## config.mk

```make
export PLATFORM = ihp-sg13g2
export DESIGN_NAME = cpu_8bit
export DESIGN_NICKNAME = d
export VERILOG_FILES = /design/src/rtl/cpu_8bit.sv
export SDC_FILE = /design/constraint.sdc
export NUM_CORES = 1
export LEC_CHECK = 0
export ABC_AREA = 1
export BUFFER_PORTS_ARGS = -buffer_cell sg13g2_buf_2
export CAP_MARGIN = 40
export CORE_UTILIZATION = 68
export CTS_CLUSTER_DIAMETER = 40
export DETAILED_ROUTE_END_ITERATION = 8
export MAX_ROUTING_LAYER = Metal4
export PLACE_DENSITY = 0.87
export SLEW_MARGIN = 20
export SYNTH_ARGS = -nofsm -noshare
export SYNTH_HDL_FRONTEND = slang
export SYNTH_SLANG_ARGS = --single-unit
```

## constraint.sdc

```tcl
create_clock -name Clk -period 4.6 [get_ports Clk]
set_input_delay 0.23 -clock Clk [delete_from_list [all_inputs] [get_ports Clk]]
set_output_delay 0.23 -clock Clk [all_outputs]
set_load 0.02 [all_outputs]
```

## src/rtl/cpu_8bit.sv

```systemverilog
// 8-bit accumulator CPU: 32x8 memory, 2-cycle FETCH/EXEC core, always-on 8N1 UART loader (no flow control).
// Optional macro CPU_ALU_EXT_EN enables ADD (010) and AND (011); otherwise both decode as NOPs.
module cpu_8bit #(
  parameter int Baudrate = 24
) (
  input  logic       Clk,
  input  logic       Reset,
  input  logic       Load,
  input  logic       RX,
  output logic       FE,
  output logic [7:0] Instruction,
  output logic [7:0] Acc,
  output logic [7:0] Mem,
  output logic [4:0] Program_counter
);

  localparam int CW = $clog2(Baudrate + 1);
  localparam logic [CW-1:0] BIT_LAST  = CW'(Baudrate - 1);
  localparam logic [CW-1:0] HALF_LAST = CW'(Baudrate / 2 - 1);

  localparam logic [2:0] OP_HLT = 3'b000;
  localparam logic [2:0] OP_SKZ = 3'b001;
`ifdef CPU_ALU_EXT_EN
  localparam logic [2:0] OP_ADD = 3'b010;
  localparam logic [2:0] OP_AND = 3'b011;
`endif
  localparam logic [2:0] OP_XOR = 3'b100;
  localparam logic [2:0] OP_LDA = 3'b101;
  localparam logic [2:0] OP_STO = 3'b110;
  localparam logic [2:0] OP_JMP = 3'b111;

  typedef enum logic [1:0] {RX_IDLE, RX_START, RX_DATA, RX_STOP} rx_state_e;
  typedef enum logic [1:0] {HALT, FETCH, EXEC} core_state_e;

  rx_state_e   rx_state_q, rx_state_d;
  core_state_e state_q, state_d;

  logic          rx_s1_q, rx_s2_q;
  logic [CW-1:0] cnt_q, cnt_d;
  logic [2:0]    bit_idx_q, bit_idx_d;
  logic [7:0]    shift_q, shift_d;
  logic          fe_q, fe_d;
  logic [4:0]    load_addr_q, load_addr_d;
  logic          load_q;
  logic [4:0]    pc_q, pc_d;
  logic [7:0]    acc_q, acc_d;
  logic [7:0]    ir_q, ir_d;
  logic [7:0]    mem_q [32];

  logic       uart_we, sto_we, mem_we;
  logic [4:0] uart_addr, mem_wa;
  logic [7:0] mem_wd, operand;
  logic       load_rise, load_fall;
  logic [2:0] opcode;

  assign load_rise = Load & ~load_q;
  assign load_fall = ~Load & load_q;
  assign opcode    = ir_q[7:5];
  assign operand   = mem_q[ir_q[4:0]];

  // UART receiver: all sampling is done on the synchronized line rx_s2_q
  always_comb begin
    rx_state_d = rx_state_q;
    cnt_d      = cnt_q;
    bit_idx_d  = bit_idx_q;
    shift_d    = shift_q;
    fe_d       = fe_q;
    uart_we    = 1'b0;
    case (rx_state_q)
      RX_IDLE: begin
        if (!rx_s2_q) begin
          rx_state_d = RX_START;
          cnt_d      = '0;
        end
      end
      RX_START: begin
        if (cnt_q == HALF_LAST) begin
          cnt_d      = '0;
          bit_idx_d  = 3'd0;
          rx_state_d = rx_s2_q ? RX_IDLE : RX_DATA;
        end else begin
          cnt_d = cnt_q + CW'(1);
        end
      end
      RX_DATA: begin
        if (cnt_q == BIT_LAST) begin
          cnt_d     = '0;
          shift_d   = {rx_s2_q, shift_q[7:1]};
          bit_idx_d = bit_idx_q + 3'd1;
          if (bit_idx_q == 3'd7) rx_state_d = RX_STOP;
        end else begin
          cnt_d = cnt_q + CW'(1);
        end
      end
      RX_STOP: begin
        if (cnt_q == BIT_LAST) begin
          cnt_d      = '0;
          fe_d       = ~rx_s2_q;
          uart_we    = rx_s2_q & Load;
          rx_state_d = RX_IDLE;
        end else begin
          cnt_d = cnt_q + CW'(1);
        end
      end
      default: rx_state_d = RX_IDLE;
    endcase
  end

  // A byte completing in the same cycle as the Load rising edge lands at address 0
  always_comb begin
    uart_addr   = load_rise ? 5'd0 : load_addr_q;
    load_addr_d = uart_we ? uart_addr + 5'd1 : uart_addr;
  end

  always_comb begin
    state_d = state_q;
    if (Load) begin
      state_d = HALT;
    end else if (load_fall) begin
      state_d = FETCH;
    end else begin
      case (state_q)
        HALT:    state_d = HALT;
        FETCH:   state_d = EXEC;
        EXEC:    state_d = (opcode == OP_HLT) ? HALT : FETCH;
        default: state_d = HALT;
      endcase
    end
  end

  always_comb begin
    pc_d   = pc_q;
    acc_d  = acc_q;
    ir_d   = ir_q;
    sto_we = 1'b0;
    if (Load) begin
      pc_d = pc_q;
    end else if (load_fall) begin
      pc_d  = 5'd0;
      acc_d = 8'd0;
      ir_d  = 8'd0;
    end else if (state_q == FETCH) begin
      ir_d = mem_q[pc_q];
      pc_d = pc_q + 5'd1;
    end else if (state_q == EXEC) begin
      case (opcode)
        OP_SKZ: if (acc_q == 8'd0) pc_d = pc_q + 5'd1;
`ifdef CPU_ALU_EXT_EN
        OP_ADD: acc_d = acc_q + operand;
        OP_AND: acc_d = acc_q & operand;
`endif
        OP_XOR: acc_d = acc_q ^ operand;
        OP_LDA: acc_d = operand;
        OP_STO: sto_we = 1'b1;
        OP_JMP: pc_d = ir_q[4:0];
        default: acc_d = acc_q;
      endcase
    end
  end

  // UART writes need Load=1 and STO needs Load=0, so the two never coincide
  always_comb begin
    mem_we = uart_we | sto_we;
    mem_wa = uart_we ? uart_addr : ir_q[4:0];
    mem_wd = uart_we ? shift_q : acc_q;
  end

  always_ff @(posedge Clk or posedge Reset) begin
    if (Reset) state_q <= HALT;
    else       state_q <= state_d;
  end

  always_ff @(posedge Clk or posedge Reset) begin
    if (Reset) rx_state_q <= RX_IDLE;
    else       rx_state_q <= rx_state_d;
  end

  always_ff @(posedge Clk or posedge Reset) begin
    if (Reset) begin
      rx_s1_q     <= 1'b1;
      rx_s2_q     <= 1'b1;
      cnt_q       <= '0;
      bit_idx_q   <= 3'd0;
      shift_q     <= 8'd0;
      fe_q        <= 1'b0;
      load_addr_q <= 5'd0;
      load_q      <= 1'b0;
      pc_q        <= 5'd0;
      acc_q       <= 8'd0;
      ir_q        <= 8'd0;
    end else begin
      rx_s1_q     <= RX;
      rx_s2_q     <= rx_s1_q;
      cnt_q       <= cnt_d;
      bit_idx_q   <= bit_idx_d;
      shift_q     <= shift_d;
      fe_q        <= fe_d;
      load_addr_q <= load_addr_d;
      load_q      <= Load;
      pc_q        <= pc_d;
      acc_q       <= acc_d;
      ir_q        <= ir_d;
    end
  end

  always_ff @(posedge Clk) begin
    if (mem_we) mem_q[mem_wa] <= mem_wd;
  end

  assign FE              = fe_q;
  assign Instruction     = ir_q;
  assign Acc             = acc_q;
  assign Mem             = operand;
  assign Program_counter = pc_q;

endmodule

```

==> results of run 1 <==
==> area by class of cell <==
type                            count  area [sq um]  area share
Clock buffer                      117          4980       0.118
Clock inverter                     25           178     0.00421
Inverter                          132           729      0.0173
Multi-Input combinational cell   1946         17200       0.407
Sequential cell                   306         15000       0.355
Tie cell                          256          1860      0.0440
Timing Repair Buffer              310          2330      0.0551
==> cells in the final DEF (no fill, tap or decap), types with 10 or more instances in the layout <==
master	count
a21oi_1	102
a22oi_1	31
buf_1	275
buf_16	102
buf_2	33
buf_8	15
dfrbpq_1	306
inv_1	136
inv_2	17
nand2_1	628
nand2_2	297
nand2b_1	95
nand3_1	607
nand3b_1	11
nor2_1	47
nor2_2	13
nor2b_1	10
nor3_1	10
o21ai_1	72
tiehi	256
==> stage by stage <==
step / hold WS [ns] / setup slack, ns / std cells / util
floorplan: 0.184 / 3.08 / 2891 / -
CTS: 0.197 / 1.75 / 3092 / 0.787
finish: 0.197 / 1.66 / 3092 / 0.787
global route: 0.202 / 1.52 / 3092 / 0.787
global placement: 0.185 / 1.97 / 2948 / 0.690
detailed placement: 0.186 / 1.84 / 2948 / 0.690
==> path summary, 6_finish.rpt <==
check	start	to	cells past startpoint
min reg2reg	rx_s1_q	rx_s2_q	0
max in group asynchronous	Reset	Instruction[0]	5
min	rx_s1_q	rx_s2_q	0
max reg2reg	cnt_q[0]	mem_q[6][0]	17
min in group asynchronous	Reset	rx_s1_q	3
max	Instruction[2]	Mem[5]	14
==> worst max-delay path, stage by stage (launching register included) <==
cell and delay, ns:
dfrbpq_1 0.29, buf_1 0.26, buf_1 0.23, buf_1 0.18, buf_1 0.21, buf_1 0.21
nand2_1 0.09, nand3_1 0.06, nand2_1 0.09, nand2_1 0.05, nand3_1 0.14, nand3_1 0.17
nand2_1 0.13, inv_1 0.06, buf_2 0.11
==> sequential cells by signal, indices dropped and copies added (netlist names) <==
signal           cells
rx_state_q           2
rx_s1_q              1
load_addr_q          5
bit_idx_q            3
cnt_q                5
Program_counter      5
mem_q              256
rx_s2_q              1
Instruction          8
load_q               1
FE                   1
shift_q              8
state_q              2
Acc                  8
==> metal layers <==
metal   wire length [um]  GRT usage  vias to the layer above
Metal5                 0          -                        -
Metal4             16500     0.0443                        0
Metal1                 -          -                     9395
Metal3             39500      0.249                     2318
Metal2             41100      0.426                     9447
==> report_power, final <==
group	switching [mW]	total, mW	internal [mW]
combinational	0.980	1.36	0.381
clock	1.28	4.75	3.47
sequential	0.0525	3.74	3.69
total	2.31	9.85	7.54
==> cells by family (layout without fill, tap and decap cells) <==
logic type,count (synthesis),count (layout),share of synthesized area
AND/OR/NAND/NOR,1727,1727,0.407
other,1,256,0.000196
XOR/XNOR,5,5,0.00196
AO/OA/AOI/OAI,213,213,0.0547
buffers and inverters,383,584,0.131
multiplexers,1,1,0.000490
flip-flops,306,306,0.405
==> impl_metrics.csv, run 1 <==
group,metric,value,unit
run_status,run_status,"complete, but fails checks",
run_status,violations,"fanout limit",
setup_path,end_kind,"primary output",
grt,grt_remaining_overflow,0,
floorplanning,rows,61,
floorplanning,initial_core_util,0.690,
setup_path,cp.arrival,2.71,ns
timing,drv_fanout,1,
logic_synthesis,synth.avg_cell_area,14.0,sq um
timing,fin_setup_tns,0,ns
cts,ctsHoldBuffers,2,
cts,clockBufferDepth,3,
routing,vias,21200,
finish,n_fill_cell,2037,
min_path,worstHoldPathType,"flip-flop to flip-flop",
timing,min_period,2.94,ns
logic_synthesis,yosys.area.top_type_share,0.405,
cts,cts_setup_buffers,0,
setup_path,cp.required,4.37,ns
finish,nNetsFinal,3039,
cts,h-tree-depth,4,
power,power.total,9.85,mW
run,cap_violations,0,
finish,antenna_cells,0,
routing,ant_nets,0,
timing,rsz0062_at_grt,"no",
timing,slew_headroom,0.589,
power,p_per_area,233,nW/um^2
placed_design,port_buffers,33,
logic_synthesis,synth_top_cells_by_area,"dfrbpq_1, nand3_1, nand2_1",
setup_path,r2r_slack,1.72,ns
cts,cts-root-buf,"buf_8",
setup_path,worst-setup-path-type,"flip-flop to primary output",
power,p_leak,1060,nW
grt,grt_antenna_before_repair,0,
cts,cts.sinks,306,
grt,grt_use_total,0.241,
timing,worst_pin_slew,1.03,ns
logic_synthesis,yosysSeqAreaShare,0.405,
cts,cts_resized,0,
timing,drv_slew,0,
logic_synthesis,synth_cell_type_count,33,
cts,clk_pin_slew,0.03,ns
setup_path,path_max_fanout,8,
logic_synthesis,ys_ff_latch,306,
logic_synthesis,yosysMostFrequentCell,"nand2_1",
floorplanning,ios,34,
timing,hold_viol,0,
floorplanning,nWellTaps,0,
finish,drive_gt1_frac,0.157,
routing,drt_iter0_markers,2293,
routing,wire_per_inst,31.4,um
routing,drc,0,
logic_synthesis,synth_top_cell_by_area,"dfrbpq_1",
cts,cts_made_buffers,83,
timing,max_freq,340,MHz
setup_path,start_kind,"flip-flop",
floorplanning,core,53700,sq um
routing,via_per_inst,6.84,
power,vdd_drop_max,18500,uV
cts,cts_tree,"done",
logic_synthesis,synthTopCellsByCount,"nand2_1, nand3_1, dfrbpq_1",
floorplanning,fp.dieArea,72000,sq um
grt,grt_pass1_wl,146,mm
routing,firstDrtPassIters,5,
timing,fin_worst_skew,0.0292,ns
placed_design,hpwl,66.1,mm
cts,clock_latency,0.42,ns
placed_design,dpl_cell_area,37100,sq um
timing,setup_violations,0,
logic_synthesis,synth_area,37000,sq um
routing,routed_wl,97.1,mm
logic_synthesis,synth_flop_cell,"dfrbpq_1",
logic_synthesis,yosysWarningCount,1,
floorplanning,die_w,268,um
finish,syn2layout_area_growth,14.1,%
placed_design,gp_congestion,0.685,
timing,period_share,0.639,
logic_synthesis,syn_inst,2636,
floorplanning,die_y,268,um
grt,grt_pass1_vias,19700,
grt,grt_max_degree,17,
finish,design_area,42200,sq um
No activity file was read; power rests on OpenSTA's default activity.
==> run 2: changes to the inputs <==
--- a/config.mk
+++ b/config.mk
@@ -8,11 +8,11 @@
 export ABC_AREA = 1
 export BUFFER_PORTS_ARGS = -buffer_cell sg13g2_buf_2
 export CAP_MARGIN = 40
-export CORE_UTILIZATION = 68
+export CORE_UTILIZATION = 57
 export CTS_CLUSTER_DIAMETER = 40
 export DETAILED_ROUTE_END_ITERATION = 8
 export MAX_ROUTING_LAYER = Metal4
-export PLACE_DENSITY = 0.87
+export PLACE_DENSITY = 0.77
 export SLEW_MARGIN = 20
 export SYNTH_ARGS = -nofsm -noshare
 export SYNTH_HDL_FRONTEND = slang
==> constraint.sdc (replaced) <==
create_clock -name Clk -period 2.4 [get_ports Clk]
set_input_delay 0.12 -clock Clk [delete_from_list [all_inputs] [get_ports Clk]]
set_output_delay 0.12 -clock Clk [all_outputs]
set_load 0.02 [all_outputs]
==> impl_metrics.csv, run 2 (synthesized netlist as in run 1, its figures left out) <==
group,metric,value,unit
run_status,run_status,"complete, but fails checks",
run_status,violations,"fanout limit",
cts,cts_tree,"done",
timing,setup_violations,0,
grt,grt_max_degree,17,
timing,fin_worst_skew,0.0161,ns
power,p_leak,1670,nW
power,power.total,17.6,mW
power,p_per_area,416,nW/um^2
timing,fin_setup_tns,0,ns
floorplanning,fp.dieArea,84000,sq um
setup_path,cpMaxStageDelayCell,"dfrbpq_1",
power,clkPwrFrac,0.451,
floorplanning,die_w,290,um
floorplanning,core,64400,sq um
setup_path,cp.required,2.28,ns
grt,grt_use_total,0.187,
grt,grt_antenna_before_repair,0,
setup_path,start_kind,"flip-flop",
cts,cts_made_buffers,79,
floorplanning,nWellTaps,0,
cts,cts.sinks,306,
timing,hold_viol,0,
grt,grt_remaining_overflow,0,
finish,syn2layout_area_growth,14.7,%
power,power.share.sequential,0.407,
finish,final_common_cell,"nand2_1",
setup_path,path_cells,"buf_2 -> buf_1 -> buf_1 -> nand3_1 -> nand2_1 -> nand2_1 -> nand2_1 -> nand2_1 -> nand2_1 -> buf_2",
grt,grt_pass1_vias,18800,
cts,clk_pin_slew,0.02,ns
run,cap_violations,0,
floorplanning,die_y,290,um
timing,worst_pin_slew,0.536,ns
finish,top_register,"mem_q",
cts,h-tree-depth,4,
floorplanning,initial_core_util,0.575,
power,power_frac_comb,0.143,
cts,clockBufferDepth,3,
setup_path,end_kind,"primary output",
timing,drv_fanout,1,
cts,cts-root-buf,"buf_8",
power,intPower,13.6,mW
routing,drt_iter0_markers,1839,
routing,drc,0,
routing,firstDrtPassIters,5,
finish,antenna_cells,0,
timing,drv_slew,0,
grt,grt_pass1_wl,133,mm
timing,min_period,2.28,ns
cts,clock_latency,0.41,ns
floorplanning,rows,67,
setup_path,path_max_fanout,8,
routing,routed_wl,87.9,mm
power,swShare,0.227,
finish,design_area,42500,sq um
placed_design,hpwl,66.9,mm
setup_path,crit_path_max_incr_delay,0.32,ns
setup_path,worst-setup-path-type,"flip-flop to primary output",
setup_path,cp_common_cell,"nand2_1",
timing,max_freq,439,MHz
finish,largest_register_ffs,256,
setup_path,cp.arrival,2.16,ns
timing,slew_headroom,0.786,
finish,n_fill_cell,3130,
routing,vias,19800,
placed_design,dpl_cell_area,37800,sq um
timing,rsz0062_at_grt,"no",
power,vdd_drop_max,23900,uV
power,p_sw,4.01,mW
placed_design,gp_congestion,0.680,
placed_design,port_buffers,33,
finish,mostFrequentLayoutCells,"nand2_1, nand3_1, dfrbpq_1",
timing,worst_hold_slack,0.189,ns
routing,via_per_inst,6.31,
min_path,worstHoldPathType,"flip-flop to flip-flop",
routing,ant_nets,0,
floorplanning,ios,34,
routing,wire_per_inst,28.0,um
timing,period_share,0.950,
finish,nNetsFinal,3103,
setup_path,path_delay_family,"buffers and inverters",
finish,drive_gt1_frac,0.171,
setup_path,worst-path-buf-inv,4,
run 2: metal layers:
metal,vias to the layer above,track usage,routed length [um],part of all wire
Metal3,1261,0.205,37700,0.43
Metal1,9535,-,-,-
Metal4,0,0.0127,9030,0.10
Metal2,9009,0.337,41200,0.47
Metal5,-,-,0,0
run 2: through the flow:
step / worst slack (ns) / cells / utilization
final: 0.121 / 3140 / 0.659
after global routing: 0.00652 / 3140 / 0.659
after CTS: 0.0391 / 3135 / 0.658
after detailed placement: 0.0348 / 3005 / 0.587
after global placement: 0.0871 / 3004 / 0.586
after floorplan: 0.880 / 2891 / -
run 2: area by class of cell:
| cell class | instances | area [sq um] | area share |
|---|---|---|---|
| multi-input combinational | 1946 | 17200 | 0.405 |
| sequential | 306 | 15000 | 0.353 |
| inverter | 132 | 733 | 0.0173 |
| timing repair buffer | 378 | 3230 | 0.0760 |
| clock buffer | 99 | 4320 | 0.102 |
| tie | 256 | 1860 | 0.0438 |
| clock inverter | 23 | 156 | 0.00367 |
run 2: final timing paths:
path                                startpoint        endpoint  slack, ns  cells past startpoint
worst max register to register        cnt_q[0]    mem_q[22][6]       0.20                     15
min in group asynchronous                Reset         rx_s2_q       0.42                      3
worst min register to register         rx_s1_q         rx_s2_q       0.19                      0
max in group asynchronous                Reset  Instruction[2]       1.40                      5
worst max-delay path            Instruction[1]          Mem[0]       0.12                     10
worst min-delay path                   rx_s1_q         rx_s2_q       0.19                      0
run 2: worst reg2reg max path, stage delays in order, from the launching register on:
cell and delay (ns):
dfrbpq_1 0.22, nand2_2 0.07, nor2b_2 0.08, nand2_2 0.09, nor3_2 0.16, nand2_2 0.11
buf_4 0.11, buf_2 0.11, nand2_1 0.05, o21ai_1 0.17, buf_1 0.15, nor2_2 0.20
buf_2 0.16, buf_1 0.18, nand3_1 0.14, nand2_1 0.06
run 2: what timing repair did:
action,in CTS,in global routing
hold buffers,3,0
pin swaps,2,4
setup buffers,5,5
endpoints found under the hold margin,9,0
resized for setup,0,7
setup endpoints to repair,11,57
run 2: power by group through the flow:
stage | Clock, mW | Sequential (mW) | Combinational, mW
2_1_floorplan | 0 | 7.17 | 1.74
6_report | 7.96 | 7.17 | 2.52
4_1_cts | 7.94 | 7.17 | 2.42
3_3_place_gp | 0 | 7.22 | 2.33
3_5_place_dp | 0 | 7.22 | 2.39
5_1_grt | 8.17 | 7.18 | 2.73
==> run 3: changes to the inputs <==
--- a/config.mk
+++ b/config.mk
@@ -8,11 +8,11 @@
 export ABC_AREA = 1
 export BUFFER_PORTS_ARGS = -buffer_cell sg13g2_buf_2
 export CAP_MARGIN = 40
-export CORE_UTILIZATION = 57
+export CORE_UTILIZATION = 64
 export CTS_CLUSTER_DIAMETER = 40
 export DETAILED_ROUTE_END_ITERATION = 8
 export MAX_ROUTING_LAYER = Metal4
-export PLACE_DENSITY = 0.77
+export PLACE_DENSITY = 0.82
 export SLEW_MARGIN = 20
 export SYNTH_ARGS = -nofsm -noshare
 export SYNTH_HDL_FRONTEND = slang
==> constraint.sdc (replaced) <==
create_clock -name Clk -period 2.5 [get_ports Clk]
set_input_delay 0.375 -clock Clk [delete_from_list [all_inputs] [get_ports Clk]]
set_output_delay 0.375 -clock Clk [all_outputs]
set_load 0.02 [all_outputs]
==> impl_metrics.csv, run 3 (synthesized netlist as in run 1, its figures left out) <==
group,metric,value,unit
cts,cts-root-buf,"buf_8",
routing,top_layer,"Metal4",
timing,fin_worst_skew,0.00799,ns
grt,grt_max_degree,17,
setup_path,cp_common_cell,"nand2_2",
timing,slew_headroom,0.803,
finish,final_common_cell,"nand2_1",
power,vdd_drop_max,15500,uV
cts,clock_latency,0.40,ns
routing,wl_metal2,41.2,mm
cts,cts_tree,"done",
floorplanning,ios,34,
run_status,violations,"fanout limit",
timing,fin_setup_tns,0,ns
min_path,hold_depth,2,
run,cap_violations,0,
timing,rsz0062_at_grt,"yes",
finish,drive_gt1_frac,0.173,
floorplanning,fp.dieArea,75900,sq um
placed_design,gp_congestion,0.663,
finish,largest_register_ffs,256,
power,power.share.sequential,0.410,
setup_path,r2r_end,"mem_q[5][1]",
min_path,worstHoldStart,"RX",
grt,grt_antenna_before_repair,0,
min_path,hold_end,"rx_s1_q",
timing,drv_fanout,1,
setup_path,path_max_fanout,8,
run_status,run_status,"complete, but fails checks",
timing,min_period,2.42,ns
timing,max_freq,413,MHz
power,clkPwrFrac,0.441,
power,p_per_area,400,nW/um^2
setup_path,cpMaxStageDelayCell,"nor2_2",
floorplanning,nWellTaps,0,
power,intPower,12.9,mW
setup_path,path_cells,"nand2_2 -> nor2b_2 -> nand2_2 -> nor3_2 -> nand2_2 -> buf_1 -> nor2_2 -> inv_2 -> nand2_1 -> nand2_2 -> nor2_2 -> buf_4 -> buf_2 -> nand2_2 -> nand2_2 -> nand2_2",
finish,final_util,0.736,
routing,drt_iter0_markers,1888,
setup_path,reg2reg_from,"cnt_q[0]",
cts,cts.sinks,306,
power,power_frac_comb,0.149,
timing,setup_ws,0.0758,ns
grt,grt_pass1_vias,19300,
routing,drc,0,
routing,ant_nets,0,
setup_path,cp.arrival,2.70,ns
setup_path,crit_path_max_incr_delay,0.26,ns
routing,via_per_inst,6.45,
timing,drv_slew,0,
routing,metal4_length,10.8,mm
routing,routed_wl,90.1,mm
finish,antenna_cells,0,
setup_path,end_kind,"flip-flop",
routing,firstDrtPassIters,5,
grt,grt_remaining_overflow,0,
timing,setup_violations,0,
finish,mostFrequentLayoutCells,"nand2_1, nand3_1, dfrbpq_1",
finish,nNetsFinal,3083,
timing,period_share,0.970,
setup_path,worst-setup-path-type,"flip-flop to flip-flop",
timing,hold_viol,0,
timing,worst_pin_slew,0.493,ns
grt,grt_pass1_wl,136,mm
floorplanning,die_w,275,um
power,swShare,0.233,
placed_design,dp_slack,0.0599,ns
floorplanning,die_y,275,um
cts,h-tree-depth,4,
setup_path,start_kind,"flip-flop",
min_path,worstHoldPathType,"input pin to flip-flop",
setup_path,cp.required,2.78,ns
cts,cts_made_buffers,79,
cts,clk_pin_slew,0.02,ns
finish,syn2layout_area_growth,13.7,%
power,p_sw,3.93,mW
power,p_leak,1250,nW
setup_path,r2r_slack,0.08,ns
setup_path,reg2regPathDepth,16,
floorplanning,rows,63,
placed_design,port_buffers,33,
routing,wire_per_inst,28.9,um
cts,clockBufferDepth,3,
placed_design,hpwl,66.2,mm
floorplanning,initial_core_util,0.648,
grt,grt_use_total,0.210,
finish,top_register,"mem_q",
routing,vias,20100,
routing,wl_metal3,38.1,mm
floorplanning,core,57200,sq um
-- run 3: how the worst max path moves through the flow --
stage | startpoint | end | slack [ns] | depth (start not counted)
final | cnt_q[0] | mem_q[5][1] | 0.08 | 16
after global routing | cnt_q[0] | mem_q[5][1] | -0.06 | 16
after CTS | Instruction[2] | Mem[5] | 0.01 | 13
after detailed placement | cnt_q[0] | mem_q[19][6] | 0.06 | 12
after global placement | cnt_q[0] | mem_q[23][6] | 0.11 | 12
after floorplan | Load | mem_q[0][7] | 0.93 | 14
-- run 3: what timing repair did --
action / in CTS / in global routing
setup buffers: 6 / 9
pin swaps: 1 / 5
gates cloned: 0 / 0
hold buffers: 0 / 0
setup endpoints to repair: 16 / 31
gates resized for setup: 5 / 10
-- run 3: power groups by stage --
stage	combinational, mW	sequential [mW]	clock [mW]
after CTS	2.36	6.89	7.40
final	2.51	6.90	7.42
after detailed placement	2.30	6.93	0
after global routing	2.69	6.90	7.62
after global placement	2.23	6.93	0
after floorplan	1.67	6.88	0
-- run 3: per-stage QoR --
| step | std cells | area [sq um] | power [mW] | hold slack (ns) |
|---|---|---|---|---|
| floorplan | 2891 | 38900 | 8.56 | 0.184 |
| global placement | 2983 | 37500 | 9.16 | 0.186 |
| detailed placement | 2983 | 37500 | 9.23 | 0.195 |
| CTS | 3112 | 41900 | 16.6 | 0.0583 |
| global route | 3121 | 42100 | 17.2 | 0.0556 |
| finish | 3121 | 42100 | 16.8 | 0.0912 |
-- run 3: critical path: cells and delay by family (launching register included) --
| kind | cells | cell delay [ns] |
|---|---|---|
| flip-flops | 1 | 0.22 |
| AND/OR/NAND/NOR | 12 | 1.46 |
| buffers and inverters | 4 | 0.60 |
-- run 3: cell type report --
class / instances / area [sq um]
clock inverter: 26 / 187
clock buffer: 97 / 4160
sequential: 306 / 15000
inverter: 132 / 738
tie: 256 / 1860
multi-input combinational: 1946 / 17200
timing repair buffer: 358 / 2970
fill: 2484 / 15100
-- run 3: layer usage --
metal	vias up	global-route usage
Metal5	-	-
Metal4	0	0.0275
Metal3	1506	0.227
Metal2	9156	0.370
Metal1	9471	-
